This run uses the ASAP7 PDK with modified .lib files. The gates' delay, capacitance and power values were changed, so the results differ from those of the original ASAP7. The other PDK files (.lef, .gds, wire RC) are unchanged.

===== src/rtl/cache_fifo_pkg.sv =====
// Shared definitions for the cache-line async FIFO and its read-side consumers.
package cache_fifo_pkg;

  // Default geometry of one FIFO entry and of one delivered word.
  localparam int CASH_STR_WIDTH_DEF = 64;
  localparam int WORD_WIDTH_DEF     = 16;

  // State encoding of the line unpacker.
  localparam logic [1:0] IDLE = 2'd0;
  localparam logic [1:0] POP  = 2'd1;
  localparam logic [1:0] CAPT = 2'd2;
  localparam logic [1:0] SEND = 2'd3;

  typedef enum logic [1:0] {
    ST_IDLE = IDLE,
    ST_POP  = POP,
    ST_CAPT = CAPT,
    ST_SEND = SEND
  } unpack_state_t;

  // Width of a word offset; never narrower than one bit.
  function automatic int ofs_width(input int words);
    return (words > 1) ? $clog2(words) : 1;
  endfunction

endpackage


===== src/rtl/fifo_line_unpacker.sv =====
// Pops one cache string from the async FIFO and hands it out word by word,
// lowest word first, over a valid/ready handshake. Counts finished lines and
// lets a flush abandon a partially delivered line.
module fifo_line_unpacker
  import cache_fifo_pkg::*;
#(
  parameter int CASH_STR_WIDTH = CASH_STR_WIDTH_DEF,
  parameter int WORD_WIDTH     = WORD_WIDTH_DEF,
  parameter int WORDS          = CASH_STR_WIDTH / WORD_WIDTH,
  parameter int OFS_WIDTH      = ofs_width(WORDS)
) (
  input  logic                      rd_clk,
  input  logic                      not_reset,
  input  logic                      fifo_empty,
  input  logic [CASH_STR_WIDTH-1:0] fifo_dout,
  output logic                      fifo_read,
  input  logic                      flush,
  output logic [WORD_WIDTH-1:0]     word_data,
  output logic [OFS_WIDTH-1:0]      word_ofs,
  output logic                      word_valid,
  output logic                      word_last,
  input  logic                      word_ready,
  output logic                      busy,
  output logic [7:0]                lines_done
);

  localparam logic [OFS_WIDTH-1:0] LAST_OFS = OFS_WIDTH'(WORDS - 1);

  unpack_state_t             state_reg;
  logic [CASH_STR_WIDTH-1:0] line_reg;
  logic [OFS_WIDTH-1:0]      word_ofs_reg;
  logic [7:0]                lines_done_reg;
  logic                      fifo_read_reg;
  logic                      word_valid_reg;
  logic                      word_last_reg;
  logic                      busy_reg;

  logic [OFS_WIDTH-1:0]      ofs_inc;
  logic [WORD_WIDTH-1:0]     word_arr [WORDS];

  assign ofs_inc = word_ofs_reg + OFS_WIDTH'(1);

  // Slice the held line into words; the offset register picks one.
  for (genvar gi = 0; gi < WORDS; gi++) begin : g_word
    assign word_arr[gi] = line_reg[gi*WORD_WIDTH +: WORD_WIDTH];
  end

  assign word_data  = word_arr[word_ofs_reg];
  assign word_ofs   = word_ofs_reg;
  assign word_valid = word_valid_reg;
  assign word_last  = word_last_reg;
  assign fifo_read  = fifo_read_reg;
  assign busy       = busy_reg;
  assign lines_done = lines_done_reg;

  // Line fetch / word delivery FSM with all handshake outputs registered.
  always_ff @(posedge rd_clk or negedge not_reset) begin
    if (!not_reset) begin
      state_reg      <= ST_IDLE;
      line_reg       <= '0;
      word_ofs_reg   <= '0;
      lines_done_reg <= '0;
      fifo_read_reg  <= 1'b0;
      word_valid_reg <= 1'b0;
      word_last_reg  <= 1'b0;
      busy_reg       <= 1'b0;
    end else begin
      case (state_reg)
        ST_IDLE: begin
          // Flush is meaningless here; only FIFO occupancy matters.
          if (!fifo_empty) begin
            state_reg     <= ST_POP;
            fifo_read_reg <= 1'b1;
            busy_reg      <= 1'b1;
          end
        end
        ST_POP: begin
          // The pop is committed this cycle whether or not we flush.
          fifo_read_reg <= 1'b0;
          if (flush) begin
            state_reg <= ST_IDLE;
            busy_reg  <= 1'b0;
          end else begin
            state_reg <= ST_CAPT;
          end
        end
        ST_CAPT: begin
          if (flush) begin
            state_reg <= ST_IDLE;
            busy_reg  <= 1'b0;
          end else begin
            state_reg      <= ST_SEND;
            line_reg       <= fifo_dout;
            word_valid_reg <= 1'b1;
            word_last_reg  <= (WORDS == 1);
          end
        end
        ST_SEND: begin
          if (word_ready) begin
            if (word_last_reg) begin
              state_reg      <= ST_IDLE;
              word_ofs_reg   <= '0;
              lines_done_reg <= lines_done_reg + 8'd1;
              word_valid_reg <= 1'b0;
              word_last_reg  <= 1'b0;
              busy_reg       <= 1'b0;
            end else begin
              word_ofs_reg  <= ofs_inc;
              word_last_reg <= (ofs_inc == LAST_OFS);
            end
          end
          // A word handshaken together with flush still counts as transferred.
          if (flush) begin
            state_reg      <= ST_IDLE;
            word_ofs_reg   <= '0;
            word_valid_reg <= 1'b0;
            word_last_reg  <= 1'b0;
            busy_reg       <= 1'b0;
          end
        end
        default: begin
          state_reg <= ST_IDLE;
        end
      endcase
    end
  end

endmodule


===== config.mk =====
export PLATFORM = asap7
export DESIGN_NAME = fifo_line_unpacker
export DESIGN_NICKNAME = d
export VERILOG_FILES = /design/src/rtl/cache_fifo_pkg.sv /design/src/rtl/fifo_line_unpacker.sv
export SDC_FILE = /design/constraint.sdc
export NUM_CORES = 1
export LEC_CHECK = 0
export BUFFER_PORTS_ARGS = -buffer_cell BUFx4_ASAP7_75t_R
export CORE_MARGIN = 0.5
export CORE_UTILIZATION = 52
export CORNER = WC
export CTS_BUF_LIST = BUFx8_ASAP7_75t_R
export CTS_CLUSTER_DIAMETER = 10
export DETAILED_ROUTE_END_ITERATION = 10
export PLACE_DENSITY = 0.78
export SLEW_MARGIN = 20
export SYNTH_ARGS = -nofsm -noshare
export SYNTH_HDL_FRONTEND = slang
export SYNTH_SLANG_ARGS = --single-unit
export WC_NLDM_LIB_FILES = /design/modified/asap7sc7p5t_AO_RVT_SS_nldm_211120.lib /design/modified/asap7sc7p5t_INVBUF_RVT_SS_nldm_220122.lib /design/modified/asap7sc7p5t_OA_RVT_SS_nldm_211120.lib /design/modified/asap7sc7p5t_SIMPLE_RVT_SS_nldm_211120.lib /design/modified/asap7sc7p5t_SEQ_RVT_SS_nldm_220123.lib

===== constraint.sdc =====
# times in ps, capacitances in fF
create_clock -name rd_clk -period 440 [get_ports rd_clk]
set_clock_uncertainty 15 [all_clocks]
set_input_delay 0 -clock rd_clk [delete_from_list [all_inputs] [get_ports rd_clk]]
set_output_delay 0 -clock rd_clk [all_outputs]
set_load 1 [all_outputs]

===== asap7_excerpts/config.mk =====
# Some lines of asap7/config.mk
# The design's config.mk overrides what is set with ?=.
export DONT_USE_CELLS          = *x1p*_ASAP7* *xp*_ASAP7*
export DONT_USE_CELLS          += SDF* ICG*
export IO_PLACER_H             ?= M4
export IO_PLACER_V             ?= M5
export MIN_ROUTING_LAYER       ?= M2
export MIN_CLK_ROUTING_LAYER   ?= M4
export MAX_ROUTING_LAYER       ?= M7

===== asap7_excerpts/tech.lef =====
# Some lines of asap7/lef/asap7_tech_1x_201209.lef
LAYER M1
  TYPE ROUTING ;
  DIRECTION VERTICAL ;
  PITCH 0.036 ;
  WIDTH 0.018 ;
END M1
LAYER M2
  TYPE ROUTING ;
  DIRECTION HORIZONTAL ;
  WIDTH 0.018 ;
  PITCH 0.045 0.036 ;
END M2
LAYER M3
  TYPE ROUTING ;
  DIRECTION VERTICAL ;
  PITCH 0.036 ;
  WIDTH 0.018 ;
END M3
LAYER M4
  TYPE ROUTING ;
  DIRECTION HORIZONTAL ;
  PITCH 0.048 ;
  WIDTH 0.024 ;
END M4
LAYER M5
  TYPE ROUTING ;
  DIRECTION VERTICAL ;
  PITCH 0.048 ;
  WIDTH 0.024 ;
END M5
LAYER M6
  TYPE ROUTING ;
  DIRECTION HORIZONTAL ;
  PITCH 0.064 ;
  WIDTH 0.032 ;
END M6
LAYER M7
  TYPE ROUTING ;
  DIRECTION VERTICAL ;
  PITCH 0.064 ;
  WIDTH 0.032 ;
  TYPE ROUTING ;
  DIRECTION VERTICAL ;
END M7
# Some lines of asap7/lef/asap7sc7p5t_28_R_1x_220121a.lef
SITE asap7sc7p5t
  CLASS CORE ;
  SIZE 0.054 BY 0.270 ;
END asap7sc7p5t

===== asap7_excerpts/setRC.tcl =====
# Some lines of asap7/setRC.tcl
# kohm/um and fF/um, for estimates until the routed wires are extracted.
set_layer_rc -layer M2 -resistance 4.62311E-02 -capacitance 1.84542E-01
set_layer_rc -layer M3 -resistance 3.63251E-02 -capacitance 1.53955E-01
set_layer_rc -layer M4 -resistance 2.03083E-02 -capacitance 1.89434E-01
set_layer_rc -layer M5 -resistance 1.93005E-02 -capacitance 1.71593E-01
set_layer_rc -layer M6 -resistance 1.18619E-02 -capacitance 1.76146E-01
set_layer_rc -layer M7 -resistance 1.25311E-02 -capacitance 1.47030E-01
set_wire_rc -signal -resistance 3.23151E-02 -capacitance 1.73323E-01
set_wire_rc -clock -resistance 5.13971E-02 -capacitance 1.44549E-01

===== asap7_excerpts/modified/cells.lib =====
/* modified .lib: these are not the original PDK's values */
/* An excerpt, not the whole library; the values are the modified ones that the flow read. It holds,
   for a selection of cell families, the type with the most total area after synthesis of the first
   run. Some cells of the worst setup path after layout of the first run are included. Delay tables
   are given for some arcs of that path, cut to the rows and columns near its slews and loads. Where
   several tables fit an arc's edges, the slowest sets its delay; tables that set no delay on this
   path are left out. The other tables are samples, cut to their first index points. All files have
   the units and conditions of the first. Everything else is left out. */
/* /design/modified/asap7sc7p5t_AO_RVT_SS_nldm_211120.lib (modified) */
library (asap7sc7p5t_AO_RVT_SS_nldm_211120) {
  delay_model : table_lookup;
  capacitive_load_unit (1,ff);
  leakage_power_unit : "1pW";
  time_unit : "1ps";
  voltage_unit : "1V";
  nom_voltage : 0.63;
  lu_table_template (delay_template_7x7_x1) {
    variable_1 : input_net_transition;
    variable_2 : total_output_net_capacitance;
  }
  power_lut_template (power_template_7x7_x1) {
    variable_1 : input_transition_time;
    variable_2 : total_output_net_capacitance;
  }
  cell (AO21x1_ASAP7_75t_R) {
    area : 0.08748;
    leakage_power () {
      value : 2090.2;
    }
    pin (Y) {
      direction : output;
      function : "(A1 * A2) + (B)";
      timing () {
        related_pin : "B";
        timing_sense : positive_unate;
        timing_type : combinational;
        when : "(!A1 * A2)";
        cell_fall (delay_template_7x7_x1) {
          index_1 ("10, 20, 40");
          index_2 ("0.72, 1.44");
          values ( \
            "24.0918, 27.5118", \
            "25.8265, 29.255", \
            "29.3095, 32.7397" \
          );
        }
      }
      internal_power () {
        related_pin : "B";
        when : "(!A1 * !A2)";
        rise_power (power_template_7x7_x1) {
          index_1 ("5, 10");
          index_2 ("0.72, 1.44");
          values ( \
            "0.131282, 0.135589", \
            "0.127479, 0.131953" \
          );
        }
      }
    }
    pin (A1) {
      direction : input;
      capacitance : 0.514506;
      rise_capacitance : 0.514506;
      fall_capacitance : 0.50706;
    }
    pin (A2) {
      direction : input;
      capacitance : 0.528252;
      rise_capacitance : 0.528014;
      fall_capacitance : 0.528252;
    }
    pin (B) {
      direction : input;
      capacitance : 0.529141;
      rise_capacitance : 0.525341;
      fall_capacitance : 0.529141;
    }
  }
}
/* /design/modified/asap7sc7p5t_INVBUF_RVT_SS_nldm_220122.lib (modified) */
library (asap7sc7p5t_INVBUF_RVT_SS_nldm_211120) {
  lu_table_template (delay_template_7x7_x1) {
    variable_1 : input_net_transition;
    variable_2 : total_output_net_capacitance;
  }
  cell (BUFx2_ASAP7_75t_R) {
    area : 0.0729;
    leakage_power () {
      value : 1735.03;
    }
    pin (Y) {
      direction : output;
      function : "A";
      timing () {
        related_pin : "A";
        timing_sense : positive_unate;
        timing_type : combinational;
        cell_rise (delay_template_7x7_x1) {
          index_1 ("20, 40, 80, 160");
          index_2 ("23.04, 46.08");
          values ( \
            "67.3558, 116.806", \
            "71.885, 121.345", \
            "78.9046, 128.361", \
            "88.6531, 138.016" \
          );
        }
      }
    }
    pin (A) {
      direction : input;
      capacitance : 0.552085;
      rise_capacitance : 0.552085;
      fall_capacitance : 0.551949;
    }
  }
  cell (BUFx4_ASAP7_75t_R) {
    area : 0.10206;
    pin (Y) {
      direction : output;
      function : "A";
      timing () {
        related_pin : "A";
        timing_sense : positive_unate;
        timing_type : combinational;
        cell_fall (delay_template_7x7_x1) {
          index_1 ("5, 10, 20, 40");
          index_2 ("2.88, 5.76");
          values ( \
            "26.6352, 30.3552", \
            "27.704, 31.4223", \
            "30.0485, 33.7736", \
            "35.0512, 38.7368" \
          );
        }
      }
    }
    pin (A) {
      direction : input;
      capacitance : 0.55741;
      rise_capacitance : 0.55741;
      fall_capacitance : 0.556592;
    }
  }
  cell (INVx1_ASAP7_75t_R) {
    area : 0.04374;
    leakage_power () {
      value : 502.082;
    }
    pin (Y) {
      direction : output;
      function : "!A";
      timing () {
        related_pin : "A";
        timing_sense : negative_unate;
        timing_type : combinational;
        cell_rise (delay_template_7x7_x1) {
          index_1 ("5, 10, 20");
          index_2 ("0.72, 1.44, 2.88");
          values ( \
            "8.34627, 12.2836, 20.0581", \
            "9.83262, 13.7971, 21.5805", \
            "12.7764, 16.8242, 24.6251" \
          );
        }
      }
    }
    pin (A) {
      direction : input;
      capacitance : 0.752396;
      rise_capacitance : 0.752396;
      fall_capacitance : 0.751546;
    }
  }
}
/* /design/modified/asap7sc7p5t_OA_RVT_SS_nldm_211120.lib (modified) */
library (asap7sc7p5t_OA_RVT_SS_nldm_211120) {
  lu_table_template (delay_template_7x7_x1) {
    variable_1 : input_net_transition;
    variable_2 : total_output_net_capacitance;
  }
  cell (OA211x2_ASAP7_75t_R) {
    area : 0.11664;
    leakage_power () {
      value : 2087.59;
    }
    pin (Y) {
      direction : output;
      function : "(A1 * B * C) + (A2 * B * C)";
      timing () {
        related_pin : "B";
        timing_sense : positive_unate;
        timing_type : combinational;
        when : "(A1 * A2 * C)";
        cell_fall (delay_template_7x7_x1) {
          index_1 ("10, 20, 40");
          index_2 ("1.44, 2.88, 5.76");
          values ( \
            "32.6213, 36.3565, 42.2258", \
            "34.5429, 38.2765, 44.1367", \
            "38.7575, 42.4886, 48.3772" \
          );
        }
      }
    }
    pin (A1) {
      direction : input;
      capacitance : 0.484194;
      rise_capacitance : 0.481558;
      fall_capacitance : 0.484194;
    }
    pin (A2) {
      direction : input;
      capacitance : 0.515101;
      rise_capacitance : 0.515101;
      fall_capacitance : 0.51462;
    }
    pin (B) {
      direction : input;
      capacitance : 0.390488;
      rise_capacitance : 0.390488;
      fall_capacitance : 0.38513;
    }
    pin (C) {
      direction : input;
      capacitance : 0.401417;
      rise_capacitance : 0.401417;
      fall_capacitance : 0.394048;
    }
  }
}
/* /design/modified/asap7sc7p5t_SIMPLE_RVT_SS_nldm_211120.lib (modified) */
library (asap7sc7p5t_SIMPLE_RVT_SS_nldm_211120) {
  lu_table_template (delay_template_7x7_x1) {
    variable_1 : input_net_transition;
    variable_2 : total_output_net_capacitance;
  }
  power_lut_template (power_template_7x7_x1) {
    variable_1 : input_transition_time;
    variable_2 : total_output_net_capacitance;
  }
  cell (AND3x1_ASAP7_75t_R) {
    area : 0.08748;
    leakage_power () {
      value : 1884.75;
    }
    pin (Y) {
      direction : output;
      function : "(A * B * C)";
      timing () {
        related_pin : "A";
        timing_sense : positive_unate;
        timing_type : combinational;
        cell_rise (delay_template_7x7_x1) {
          index_1 ("5, 10");
          index_2 ("0.72, 1.44");
          values ( \
            "22.6541, 26.7752", \
            "23.5092, 27.606" \
          );
        }
      }
    }
    pin (A) {
      direction : input;
      capacitance : 0.598048;
      rise_capacitance : 0.59628;
      fall_capacitance : 0.598048;
    }
    pin (B) {
      direction : input;
      capacitance : 0.557135;
      rise_capacitance : 0.557135;
      fall_capacitance : 0.547163;
    }
    pin (C) {
      direction : input;
      capacitance : 0.556274;
      rise_capacitance : 0.556274;
      fall_capacitance : 0.544374;
    }
  }
  cell (NAND2x1_ASAP7_75t_R) {
    area : 0.08748;
    leakage_power () {
      value : 703.731;
    }
    pin (Y) {
      direction : output;
      function : "(!A) + (!B)";
      timing () {
        related_pin : "A";
        timing_sense : negative_unate;
        timing_type : combinational;
        cell_fall (delay_template_7x7_x1) {
          index_1 ("80, 160, 320");
          index_2 ("0.72, 1.44");
          values ( \
            "21.2264, 26.1588", \
            "26.2712, 33.3401", \
            "30.6476, 40.9513" \
          );
        }
      }
    }
    pin (A) {
      direction : input;
      capacitance : 1.40585;
      rise_capacitance : 1.40585;
      fall_capacitance : 1.35648;
    }
    pin (B) {
      direction : input;
      capacitance : 1.40515;
      rise_capacitance : 1.40502;
      fall_capacitance : 1.40515;
    }
  }
  cell (NOR2x1_ASAP7_75t_R) {
    area : 0.08748;
    leakage_power () {
      value : 1095.55;
    }
    pin (Y) {
      direction : output;
      function : "(!A * !B)";
      timing () {
        related_pin : "A";
        timing_sense : negative_unate;
        timing_type : combinational;
        cell_rise (delay_template_7x7_x1) {
          index_1 ("5, 10, 20");
          index_2 ("0.72, 1.44");
          values ( \
            "6.97235, 9.2974", \
            "7.7884, 10.1307", \
            "9.2011, 11.5609" \
          );
        }
      }
      internal_power () {
        related_pin : "B";
        rise_power (power_template_7x7_x1) {
          index_1 ("5, 10, 20");
          index_2 ("0.72, 1.44, 2.88");
          values ( \
            "0.22741, 0.23072, 0.232537", \
            "0.221313, 0.225283, 0.228604", \
            "0.216394, 0.219624, 0.224582" \
          );
        }
      }
    }
    pin (A) {
      direction : input;
      capacitance : 1.03423;
      rise_capacitance : 1.0044;
      fall_capacitance : 1.03423;
    }
    pin (B) {
      direction : input;
      capacitance : 1.05122;
      rise_capacitance : 1.05122;
      fall_capacitance : 1.04932;
    }
  }
  cell (OR3x1_ASAP7_75t_R) {
    area : 0.08748;
    leakage_power () {
      value : 1430.07;
    }
    pin (Y) {
      direction : output;
      function : "(A) + (B) + (C)";
      timing () {
        related_pin : "A";
        timing_sense : positive_unate;
        timing_type : combinational;
        cell_rise (delay_template_7x7_x1) {
          index_1 ("5, 10");
          index_2 ("0.72, 1.44, 2.88");
          values ( \
            "13.0905, 16.4068, 22.7616", \
            "14.2773, 17.6099, 23.9945" \
          );
        }
      }
    }
    pin (A) {
      direction : input;
      capacitance : 0.82926;
      rise_capacitance : 0.82926;
      fall_capacitance : 0.828143;
    }
    pin (B) {
      direction : input;
      capacitance : 0.771464;
      rise_capacitance : 0.761507;
      fall_capacitance : 0.771464;
    }
    pin (C) {
      direction : input;
      capacitance : 0.77225;
      rise_capacitance : 0.75876;
      fall_capacitance : 0.77225;
    }
  }
  cell (TIEHIx1_ASAP7_75t_R) {
    area : 0.04374;
    leakage_power () {
      value : 0.789964;
    }
    pin (H) {
      direction : output;
      function : "1";
    }
  }
  cell (XNOR2x2_ASAP7_75t_R) {
    area : 0.16038;
    leakage_power () {
      value : 2492.77;
    }
    pin (Y) {
      direction : output;
      function : "(A * B) + (!A * !B)";
      timing () {
        related_pin : "A";
        timing_sense : positive_unate;
        timing_type : combinational;
        when : "B";
        cell_rise (delay_template_7x7_x1) {
          index_1 ("5, 10, 20");
          index_2 ("1.44, 2.88, 5.76");
          values ( \
            "16.113, 19.0866, 24.2246", \
            "16.7816, 19.7564, 24.8948", \
            "18.0996, 21.0689, 26.2089" \
          );
        }
      }
    }
    pin (A) {
      direction : input;
      capacitance : 1.236;
      rise_capacitance : 1.23489;
      fall_capacitance : 1.236;
    }
    pin (B) {
      direction : input;
      capacitance : 1.17654;
      rise_capacitance : 1.17654;
      fall_capacitance : 1.0599;
    }
  }
}
/* /design/modified/asap7sc7p5t_SEQ_RVT_SS_nldm_220123.lib (modified) */
library (asap7sc7p5t_SEQ_RVT_SS_nldm_220123) {
  lu_table_template (delay_template_7x7) {
    variable_1 : input_net_transition;
    variable_2 : total_output_net_capacitance;
  }
  power_lut_template (passive_power_template_7x1) {
    variable_1 : input_transition_time;
  }
  cell (DFFASRHQNx1_ASAP7_75t_R) {
    area : 0.37908;
    leakage_power () {
      value : 5486.01;
    }
    pin (QN) {
      direction : output;
      function : "IQN";
      timing () {
        related_pin : "CLK";
        timing_sense : non_unate;
        timing_type : rising_edge;
        cell_rise (delay_template_7x7) {
          index_1 ("20, 40, 80");
          index_2 ("1.44, 2.88, 5.76");
          values ( \
            "73.0823, 84.1361, 102.434", \
            "78.7582, 89.8097, 108.114", \
            "87.6957, 98.7493, 117.053" \
          );
        }
      }
    }
    pin (CLK) {
      direction : input;
      capacitance : 0.637954;
      rise_capacitance : 0.637954;
      fall_capacitance : 0.637092;
      internal_power () {
        when : "(!D * !RESETN * !SETN * !QN)";
        rise_power (passive_power_template_7x1) {
          index_1 ("5, 10, 20");
          values ( \
            "0.333261, 0.330793, 0.326883" \
          );
        }
      }
    }
    pin (D) {
      direction : input;
      capacitance : 0.775882;
      rise_capacitance : 0.775882;
      fall_capacitance : 0.766889;
    }
    pin (RESETN) {
      direction : input;
      capacitance : 1.03492;
      rise_capacitance : 1.03492;
      fall_capacitance : 1.03057;
    }
    pin (SETN) {
      direction : input;
      capacitance : 1.50882;
      rise_capacitance : 1.50882;
      fall_capacitance : 1.50807;
    }
    ff (IQN,IQNN) {
      clear : "!SETN";
      clocked_on : "CLK";
      next_state : "!D";
      preset : "!RESETN";
    }
  }
}

# results with the modified .lib
# After elaboration in Yosys (flattened, before gate mapping)
# Index checks and enable logic that the tools add are counted.
dict set report totals {
  ff_bits 80
  inputBits 69
  wordCells 62
}
dict set report classes {
  addsub 2
  order_cmp 1
  eq_ne 9
  mux 27
  bitwise 2
  n_reduce_logical 13
}
# cell n
set ops {}
lappend ops {{$bmux 16 s2} 1}
lappend ops {{$mux 16} 2}
lappend ops {{$mux 2} 9}
lappend ops {{$mux 1} 10}
lappend ops {{$reduce_and 3->1} 3}
lappend ops {{$add 8x1->8 const B} 1}
lappend ops {{$pmux 2 s4} 1}
lappend ops {{$reduce_and 4->1} 2}
lappend ops {{$eq 2x2->1 const B} 3}
lappend ops {{$ne 3x3->1 const B} 2}
lappend ops {{$pmux 1 s2} 3}
lappend ops {{$reduce_and 2->1} 3}
lappend ops {{$reduce_bool 2->1} 3}
lappend ops {{$ne 2x2->1 const B} 2}
lappend ops {{$ge 3x3->1 const B} 1}
lappend ops {{$not 2->3} 1}
lappend ops {{$pmux 1 s3} 1}
lappend ops {{$add 2x1->2 const B} 1}
lappend ops {{$eq 2x1->1 const B} 1}
lappend ops {{$logic_not 2->1} 1}
lappend ops {{$ne 2x1->1 const B} 1}
lappend ops {{$reduce_or 2->1} 1}
lappend ops {{$not 1->1} 1}

# Longest topological paths before layout
# Gate-level depths: netlist of the first run.
dict set report logic_depth {
  ltp_word 6
  mapped_depth 6
  mapped_depth_nobuf 4
}

# Worst setup path after synthesis of the first run
# OpenSTA, ideal clock, no wires.
dict set report synth_path {
  path_type {register -> register}
  startpoint {register state_reg[1]}
  endpoint {register lines_done_reg[7], in the netlist lines_done[7]}
  setup_time_ps 28.0
  t_arrival_ps 268.0
  path_slack_ps 129.1
  path_stages_with_launch 5
  period_less_slack_ps 310.9
  cell_sequence {DFFASRHQNx1 OR2x2 OR5x1 OR5x1 XNOR2x1}
}
dict set report synth_via {
  elab_chain_len 2
}
# item line
set synth_lines {}
lappend synth_lines {{start: declaration} fifo_line_unpacker.sv:29} ;# unpack_state_t state_reg;
lappend synth_lines {{start signal: assignment} fifo_line_unpacker.sv:59} ;# state_reg <= ST_IDLE;
lappend synth_lines {{start signal: assignment} fifo_line_unpacker.sv:72} ;# state_reg <= ST_POP;
lappend synth_lines {{start signal: assignment} fifo_line_unpacker.sv:81} ;# state_reg <= ST_IDLE;
lappend synth_lines {{$eq 2x2->1} fifo_line_unpacker.sv:68} ;# case (state_reg)
lappend synth_lines {{$reduce_and 3->1 (no line)} n/a}
lappend synth_lines {{end signal: assignment} fifo_line_unpacker.sv:103} ;# lines_done_reg <= lines_done_reg + 8'd1;
lappend synth_lines {{end: declaration} fifo_line_unpacker.sv:32} ;# logic [7:0] lines_done_reg;
# No other way between the ends.
# A chain may end at the register's enable or synchronous reset.

# Worst setup path after layout of the first run
dict set report layout_path {
  startpoint {register word_ofs_reg[1], in the netlist word_ofs[1]}
  endpoint {output word_data[2]}
}
dict set report layout_via {
  elab_chain_len 4
}
# item line
set layout_lines {}
lappend layout_lines {{start: declaration} fifo_line_unpacker.sv:31} ;# logic [OFS_WIDTH-1:0] word_ofs_reg;
lappend layout_lines {{start signal: assignment} fifo_line_unpacker.sv:108} ;# word_ofs_reg <= ofs_inc;
lappend layout_lines {{$not 2->3 (not written as such)} fifo_line_unpacker.sv:48} ;# assign word_data = word_arr[word_ofs_reg];
lappend layout_lines {{$bmux 16 s2} fifo_line_unpacker.sv:48}
lappend layout_lines {{$mux 16 (not written as such) (2 in series)} fifo_line_unpacker.sv:48}
lappend layout_lines {{end: declaration} fifo_line_unpacker.sv:18} ;# output logic [WORD_WIDTH-1:0] word_data,
# No other way between the ends. The select of a mux whose other input is x is not followed.

# The excerpt's cells in the synthesized netlist of the first run
# lib_cell n total_area_um2
set synth_cells_by_type {}
lappend synth_cells_by_type {DFFASRHQNx1 80 30.326}
lappend synth_cells_by_type {AO21x1 105 9.185}
lappend synth_cells_by_type {NOR2x1 50 4.374}
lappend synth_cells_by_type {AND3x1 33 2.887}
lappend synth_cells_by_type {INVx1 50 2.187}
lappend synth_cells_by_type {BUFx2 28 2.041}
lappend synth_cells_by_type {OA211x2 16 1.866}
lappend synth_cells_by_type {NAND2x1 17 1.487}
lappend synth_cells_by_type {XNOR2x2 6 0.962}
lappend synth_cells_by_type {OR3x1 4 0.350}
lappend synth_cells_by_type {TIEHIx1 1 0.044}
lappend synth_cells_by_type {{types not in the excerpt (13)} 22 2.318}
lappend synth_cells_by_type {{all cells} 412 58.028}

# Slew, load and delay along the final worst setup path of the first run
# Extracted parasitics: loads include the wires, and delays are computed at the effective capacitance, not at the whole load.
dict set report layout_launch {
  path_type {register -> output}
  launch_clk_at_ps 52.2
}
# lib_cell arc edge_in_out wire_delay_in_ps input_slew_ps output_load_fF arc_delay_ps
set layout_arcs {}
lappend layout_arcs {DFFASRHQNx1 {CLK -> QN} {rise -> rise} 0.0 21.4 2.56 81.9}
lappend layout_arcs {BUFx2 {A -> Y} {rise -> rise} 0.4 47.9 33.91 87.0}
lappend layout_arcs {NAND2x1 {A -> Y} {rise -> fall} 19.2 189.4 1.12 31.3}
lappend layout_arcs {OA211x2 {B -> Y} {fall -> fall} 0.2 35.1 0.61 35.6}
lappend layout_arcs {AO21x1 {B -> Y} {fall -> fall} 0.0 13.4 0.86 25.3}
lappend layout_arcs {BUFx4 {A -> Y} {fall -> fall} 0.1 13.0 1.25 26.3}
dict set report layout_capture {
  t_arrival_ps 359.6
  t_required_ps 425.0
  path_slack_ps 65.4
}

# results with the modified .lib
==> run metrics, run 1 <==
flop-to-flop setup slack=71 ps; Final Setup Violations=0; Slowest cell on crit path=BUFx2; Worst Hold Class=input port to flop; compound-cell area share of the yosys netlist=0.204; share of cells above drive strength 1=0.434; core footprint=107 um^2; simple-gate share of the synthesized area=0.177; fin crit period=375 ps; peak supply drop=8.57 mV; Top Family by Delay on Critical Path=buffers and inverters; IO buf count=98; largest family of logic cells by synthesized area=compound AO/OA/AOI/OAI gates; Int Pwr=901 uW; Worst EP required=425 ps; Yosys top cell area share=0.523; global-route wire length before repair=2.18 mm; Largest register FFs=64; Final Max Slew Viols=0; # H-tree levels=3; Crit Path Max Fanout=35; antenna fix cells=0; CP bufs+invs=2; Max Cap Viol=0; row cnt=38; synth cell count leaders=105 x AO21x1, 80 x DFFASRHQNx1, 50 x INVx1, 50 x NOR2x1, 33 x AND3x1; nets=824; Slowest Stage Delay on Critical Path=87 ps; CP Capture Type=primary output; Inst Count DP=645; kind of critical path=flop to primary output; outcome=finished clean; worst hold endpoint=line_reg[1]; DR vias=5151; drt wl/cell=1.69 um; Syn Inst Count=412; Die W=11.6 um; r2r startpoint=state_reg[1]; Adder-Cell Fraction of Synth Area=0; Seq/Total Area, Yosys=0.523; vias per std cell=6.16; Layout area overhead=51.6%; Non-Filler Instances=836; Skew-Pair Late Insertion Delay=53 ps; RSZ-0062 raised after global routing=false; global route hottest layer=M2; starting density of the core=0.540; global placement routability congestion=0.525; # IOs=99; grt total ovfl=0; M2 Track Usage GR=0.295; Max Root-Sink Buffers=2; detailed placement HPWL=862 um; Switch Pwr=382 uW; hold depth=5; Comb pwr share=0.483; CP Cell Sequence=BUFx2 > NAND2x1 > OA211x2 > AO21x1 > BUFx4; M4 global-route usage=0.0330; Pwr Total=1280 uW; final core utilization=0.818; pwr dens=14600 mW/mm^2; CTS Buf Count=9; pin count of the biggest net entering global routing=76; sequential power share=0.382; startpoint types=flop; setup tns final=0 ps; Slew headroom=0.408; largest cells by area after synthesis=DFFASRHQNx1 52%, AO21x1 16%, NOR2x1 7.5%, AND3x1 5.0%, INVx1 3.8%; register bit total from synthesis=80; Post-Syn Area=58.0 um^2; vias in the first global route=4682; placed instance area=72.3 um^2; GRT Overall Usage=0.126; CTS tree=done; die height=11.6 um; async set-reset flop share out of synthesis=1.00; Avg Cell Area, Syn=0.141 um^2; number of synthesis warnings=1; WP data arrival=360 ps; xor and xnor area share after synthesis=0.0196; DRT Wirelength=1.42 mm; Netlist cell types=24; top_reg_cell synth=DFFASRHQNx1; f_max=2670 MHz; Detail Route Antenna Nets=0; # clock sinks=80; clock root cell=BUFx8; clock power share=0.134; RR Endpoint=line_reg[26]; DRC=0; Lkg Pwr=0.941 uW; drt initial violations=203; TritonRoute pass-1 iters=3; final period utilization=0.851; Sw Share=0.297; R2R cell count=5; Hold Crit Start=fifo_dout[1]; top-count cell post-synth=AO21x1; Reg clk slew, reported paths=21 ps; Worst-Margin Slew=189 ps; M3 Track Usage GR=0.257; Synth area leader=DFFASRHQNx1; final instance area=88.0 um^2; final hold violation count=0; full die area=134 um^2
-- layout by cell type, fill, tap and decap left out, drive strengths merged --
cell type    n
OR3          4
AO22         1
CKINVDC      1
XNOR2        7
AO21       105
OR4          1
OA211       16
AND3        33
AND4         1
OA21         2
AND2         4
NOR2        50
AO32         2
AOI21        1
OR2          3
BUF        292
TIEHI       80
AND5         1
OR5          2
INV         56
OAI21        1
NAND2       17
DFFASRHQN   80
-- worst max-delay path by stage --
stage / start / endpoint / depth (start not counted)
after floorplan: state_reg[1] / lines_done[7] / 4
after global placement: state_reg[1] / line_reg[31] / 4
after detailed placement: state_reg[1] / word_last / 4
after CTS: word_ofs[1] / word_data[2] / 5
after global routing: word_ofs[1] / word_data[2] / 5
final: word_ofs[1] / word_data[2] / 5
-- cell families (layout without fill, tap and decap cells) --
family | after synthesis | in the layout
other | 1 | 80
AOI/OAI and AO/OA | 128 | 128
and+or+nand+nor | 116 | 116
xor gates and xnor gates | 7 | 7
buffers and inverters | 80 | 349
DFF | 80 | 80
-- repair_timing --
action | 4_1_cts | 5_1_grt
setup buffers | 0 | 0
gates resized for setup | 0 | 0
hold buffers | 134 | 39
endpoints found under the hold margin | 144 | 71
-- stage by stage --
stage | setup WS, ps | hold slack (ps)
2_1_floorplan | 129 | -38.2
3_3_place_gp | 109 | 16.7
3_5_place_dp | 103 | 17.0
4_1_cts | 79.1 | -28.4
5_1_grt | 63.4 | 2.15
6_report | 65.4 | 3.39
-- worst min-delay path: stages --
cell,delay [ps]
BUFx2,15
BUFx4,24
BUFx2,18
AND3x1,14
AO21x1,19
-- per-layer routing --
layer | wire length, um | vias to the layer above | share of wire
M4 | 171 | 62 | 0.12
M2 | 462 | 2734 | 0.33
M7 | 0 | - | 0
M3 | 742 | 392 | 0.52
M5 | 40 | 0 | 0.028
M6 | 0 | 0 | 0
M1 | - | 1963 | -
-- power groups by stage --
| stage | sequential [uW] | combinational [uW] | clock, uW |
|---|---|---|---|
| after global placement | 495 | 538 | 0 |
| after global routing | 495 | 642 | 179 |
| after floorplan | 486 | 420 | 0 |
| final | 491 | 621 | 172 |
| after CTS | 491 | 607 | 173 |
| after detailed placement | 495 | 543 | 0 |
-- final cells by class --
class	count	area [um^2]
fillers	457	19.5
repair buffers	283	24.0
multi-input cells	251	23.3
flip-flops and latches	80	30.3
inverters	50	2.19
tie cells	80	3.50
well taps	76	2.22
clock buffers	9	1.57
clock inverters	7	0.933
Power figures use the tool's default switching activity.
==> run 2, diff against run 1 <==
- HOLD_SLACK_MARGIN: not set -> 12.0
- TNS_END_PERCENT: not set -> 10
# results with the modified .lib
==> run 2 against run 1 <==
Net effect: hold slack better by 11 ps; cell count is 7.5% higher; first-iteration DRC count is 20% lower; sequential power hardly changed; combinational power is 3% higher; routed wire length is 9.2% higher; worst setup slack better by 4.9 ps; flip-flop and latch count stayed put; maximum frequency is 1.3% higher; critical path type is now flop to flop; largest power group unchanged.
==> run metrics, run 2 (synthesized netlist as in run 1, its figures left out) <==
outcome=finished clean; TritonRoute pass-1 iters=4; setup tns final=0 ps; RR Endpoint=word_last; vias per std cell=6.13; R2R cell count=5; filler instances=425; wl on M2=485 um; final period utilization=0.840; cts hold-fix bufs=133; starting density of the core=0.540; Worst EP required=453 ps; drt wl/cell=1.72 um; DR vias=5511; grt total ovfl=0; kind of critical path=flop to flop; # H-tree levels=3; IO buf count=98; Inst Count DP=645; GRT Overall Usage=0.125; RSZ-0062 raised after global routing=false; startpoint types=flop; Crit Path Max Fanout=26; Worst setup endpoint=word_last; Skew-Pair Late Insertion Delay=53 ps; global placement routability congestion=0.525; Lkg Pwr=1.03 uW; flop-to-flop setup slack=70 ps; # Post-CTS Setup Buffers=0; core footprint=107 um^2; Slew headroom=0.438; full die area=134 um^2; Non-Filler Instances=899; post-cts sizing count=0; row cnt=38; # clock sinks=80; most common cell after layout, fill and taps aside=BUFx2; CP Capture Type=flop; fin crit period=370 ps; vias in the first global route=4673; global-route wire length before repair=2.17 mm; peak supply drop=8.66 mV; multi-input logic area=23.3 um^2; M3 wire length=854 um; f_max=2710 MHz; clock root cell=BUFx8; Layout area overhead=59.6%; Reg area=30.3 um^2; Die W=11.6 um; Final Max Slew Viols=0; Largest register FFs=64; Reg clk slew, reported paths=22 ps; drt initial violations=162; CTS Buf Count=9; nets=887; Worst-Margin Slew=180 ps; detailed placement HPWL=862 um; Final Setup Violations=0; die height=11.6 um; final hold violation count=0; antenna fix cells=0; commonest cells after routing, fill and taps aside=243 x BUFx2, 105 x AO21x1, 98 x BUFx4; CTS tree=done; CP startpoint=state_reg[1]; Max Cap Viol=0; pwr dens=14100 mW/mm^2; pin count of the biggest net entering global routing=76; highest routed layer=M5; DRC=0; Detail Route Antenna Nets=0; # IOs=99; Worst Hold Class=input port to flop; Max Root-Sink Buffers=2; share of cells above drive strength 1=0.478; WP data arrival=383 ps; DRT Wirelength=1.55 mm; M4 WL=165 um; r2r startpoint=state_reg[1]
## run 2: worst min-delay path by stage
stage	from	to	slack (ps)	cells after the start
after floorplan	not_reset	busy	-38	0
after global placement	fifo_dout[36]	line_reg[36]	17	2
after detailed placement	fifo_dout[31]	line_reg[31]	17	2
after CTS	fifo_dout[2]	line_reg[2]	-29	3
after global routing	flush	state_reg[1]	12	6
final	flush	state_reg[1]	14	6
## run 2: area by class of cell
class                      count  area share
sequential                    80       0.327
timing repair buffer         346       0.309
multi-input combinational    251       0.251
tie                           80      0.0378
tap                           76      0.0239
inverter                      50      0.0236
clock buffer                   9      0.0170
clock inverter                 7      0.0101
## run 2: stage by stage
stage | worst slack, ps | hold WS, ps | utilization | total power, uW | instance area (um^2)
after detailed placement | 103 | 17.0 | 0.672 | 1040 | 72.3
after global routing | 61.2 | 12.3 | 0.862 | 1340 | 92.6
after CTS | 79.1 | -29.3 | 0.786 | 1270 | 84.5
final | 70.3 | 14.4 | 0.862 | 1300 | 92.6
after global placement | 109 | 16.7 | 0.672 | 1030 | 72.3
after floorplan | 129 | -38.2 | - | 907 | 61.5
## run 2: worst max-delay path, stage by stage, from the launching register on
cell,delay (ps)
DFFASRHQNx1,100
NOR2x1,49
NAND2x1,67
BUFx3,55
AO32x1,35
BUFx2,18
## run 2: report_power, final
| group | switching (uW) | internal, uW |
|---|---|---|
| combinational | 240 | 399 |
| sequential | 60.0 | 431 |
| clock | 91.3 | 82.2 |
| total | 391 | 912 |
## run 2: layer usage
layer | up-vias | GRT usage
M1 | 2089 | -
M2 | 2929 | 0.296
M3 | 427 | 0.254
M4 | 66 | 0.0321
M5 | 0 | 0.0363
M6 | 0 | 0
M7 | - | 0
==> run 3, diff against run 2 <==
- clock period: 440 -> 345 ps (I/O delays scaled with it)
# results with the modified .lib
==> run 3 against run 2 <==
Net effect: combinational power increased by 28%; global-route usage about the same; via count decreased by 2.3%; cell count decreased by 0.44%; first-iteration DRC count decreased by 1.9%; core utilization decreased by 0.94 points; routed wire length decreased by 5.2%; flip-flop and latch count unchanged.
==> run metrics, run 3 (synthesized netlist as in run 1, its figures left out) <==
M3 Track Usage GR=0.254; flop-to-flop setup slack=20 ps; setup tns final=0 ps; drt initial violations=159; IO buf count=98; GRT Overall Usage=0.125; Lkg Pwr=1.02 uW; pin count of the biggest net entering global routing=48; CP Capture Type=primary output; Crit Path Max Fanout=36; Worst setup endpoint=word_data[3]; R2R cell count=5; Final Max Slew Viols=0; commonest cells after routing, fill and taps aside=236 x BUFx2, 105 x AO21x1, 98 x BUFx4; Final Setup Violations=0; r2r startpoint=state_reg[0]; TritonRoute pass-1 iters=4; Detail Route Antenna Nets=0; global placement routability congestion=0.521; Worst Hold Class=input port to flop; f_max=3040 MHz; full die area=134 um^2; M4 global-route usage=0.0315; starting density of the core=0.540; vias in the first global route=4705; Pwr Total=1640 uW; # clock sinks=80; DR vias=5386; final hold violation count=0; Reg clk slew, reported paths=20 ps; Skew-Pair Late Insertion Delay=51 ps; antenna fix cells=0; DRC=0; most common cell after layout, fill and taps aside=BUFx2; die height=11.6 um; Max Root-Sink Buffers=2; global route hottest layer=M2; Max Cap Viol=0; vias per std cell=6.02; placed instance area=72.8 um^2; worst hold slack=12.0 ps; grt total ovfl=0; Worst EP required=330 ps; final instance area=91.6 um^2; pwr dens=17900 mW/mm^2; RR Endpoint=line_reg[26]; clock root cell=BUFx8; # H-tree levels=3; global-route wire length before repair=2.16 mm; Die W=11.6 um; Worst-Margin Slew=115 ps; DRT Wirelength=1.47 mm; fin crit period=329 ps; drt wl/cell=1.64 um; RSZ-0062 raised after global routing=false; Slew headroom=0.639; WP data arrival=314 ps; Layout area overhead=57.9%; CTS Buf Count=9; detailed placement HPWL=881 um; outcome=finished clean; startpoint types=flop; CP startpoint=word_ofs[1]; row cnt=38; kind of critical path=flop to primary output; CTS tree=done; peak supply drop=9.40 mV; share of cells above drive strength 1=0.471; nets=883; Largest register FFs=64; filler instances=440; core footprint=107 um^2; # IOs=99; final period utilization=0.955; M2 Track Usage GR=0.292
run 3: repair_timing:
| item | in CTS | in global routing |
|---|---|---|
| hold buffers | 135 | 94 |
| endpoints found under the hold margin | 119 | 51 |
| endpoints found under the setup margin | 0 | 0 |
| setup buffers | 0 | 0 |
run 3: routing by layer:
layer	share of wire	wire length [um]
M2	0.30	444
M5	0.038	56
M3	0.53	774
M7	0	0
M6	0	0
M4	0.13	192
run 3: worst min-delay path by stage:
stage | slack [ps] | startpoint | cells after the start | to
after CTS | -27 | fifo_dout[13] | 3 | line_reg[13]
after detailed placement | 17 | fifo_dout[18] | 2 | line_reg[18]
final | 12 | fifo_dout[41] | 5 | line_reg[41]
after global placement | 17 | fifo_dout[17] | 2 | line_reg[17]
after floorplan | -38 | not_reset | 0 | busy
after global routing | 12 | fifo_dout[38] | 5 | line_reg[38]
run 3: power by group:
part	switching, uW	total (uW)	internal (uW)
clock network	98.5	193	94.9
registers	73.0	623	550
logic	306	818	512
total	477	1640	1160
run 3: worst max-delay path, cell delays in order (launching register included):
cell and delay, ps:
DFFASRHQNx1 80, BUFx5 52, NAND2x1 28, OA211x2 34
AO21x1 26, BUFx4 26
run 3: metrics by stage:
step,instances,worst slack (ps),utilization
after floorplan,491,34.1,-
after global placement,650,51.8,0.677
after detailed placement,650,48.5,0.677
after CTS,801,27.6,0.789
after global routing,895,9.63,0.852
final,895,15.6,0.852
run 3: layout make-up:
class	count	area, um^2	area share
Clock inverter	7	0.437	0.00477
Sequential cell	80	30.3	0.331
Multi-Input combinational cell	251	23.3	0.254
Tap cell	76	2.22	0.0242
Clock buffer	9	1.57	0.0172
Tie cell	80	3.50	0.0382
Inverter	50	2.19	0.0239
Timing Repair Buffer	342	28.1	0.307
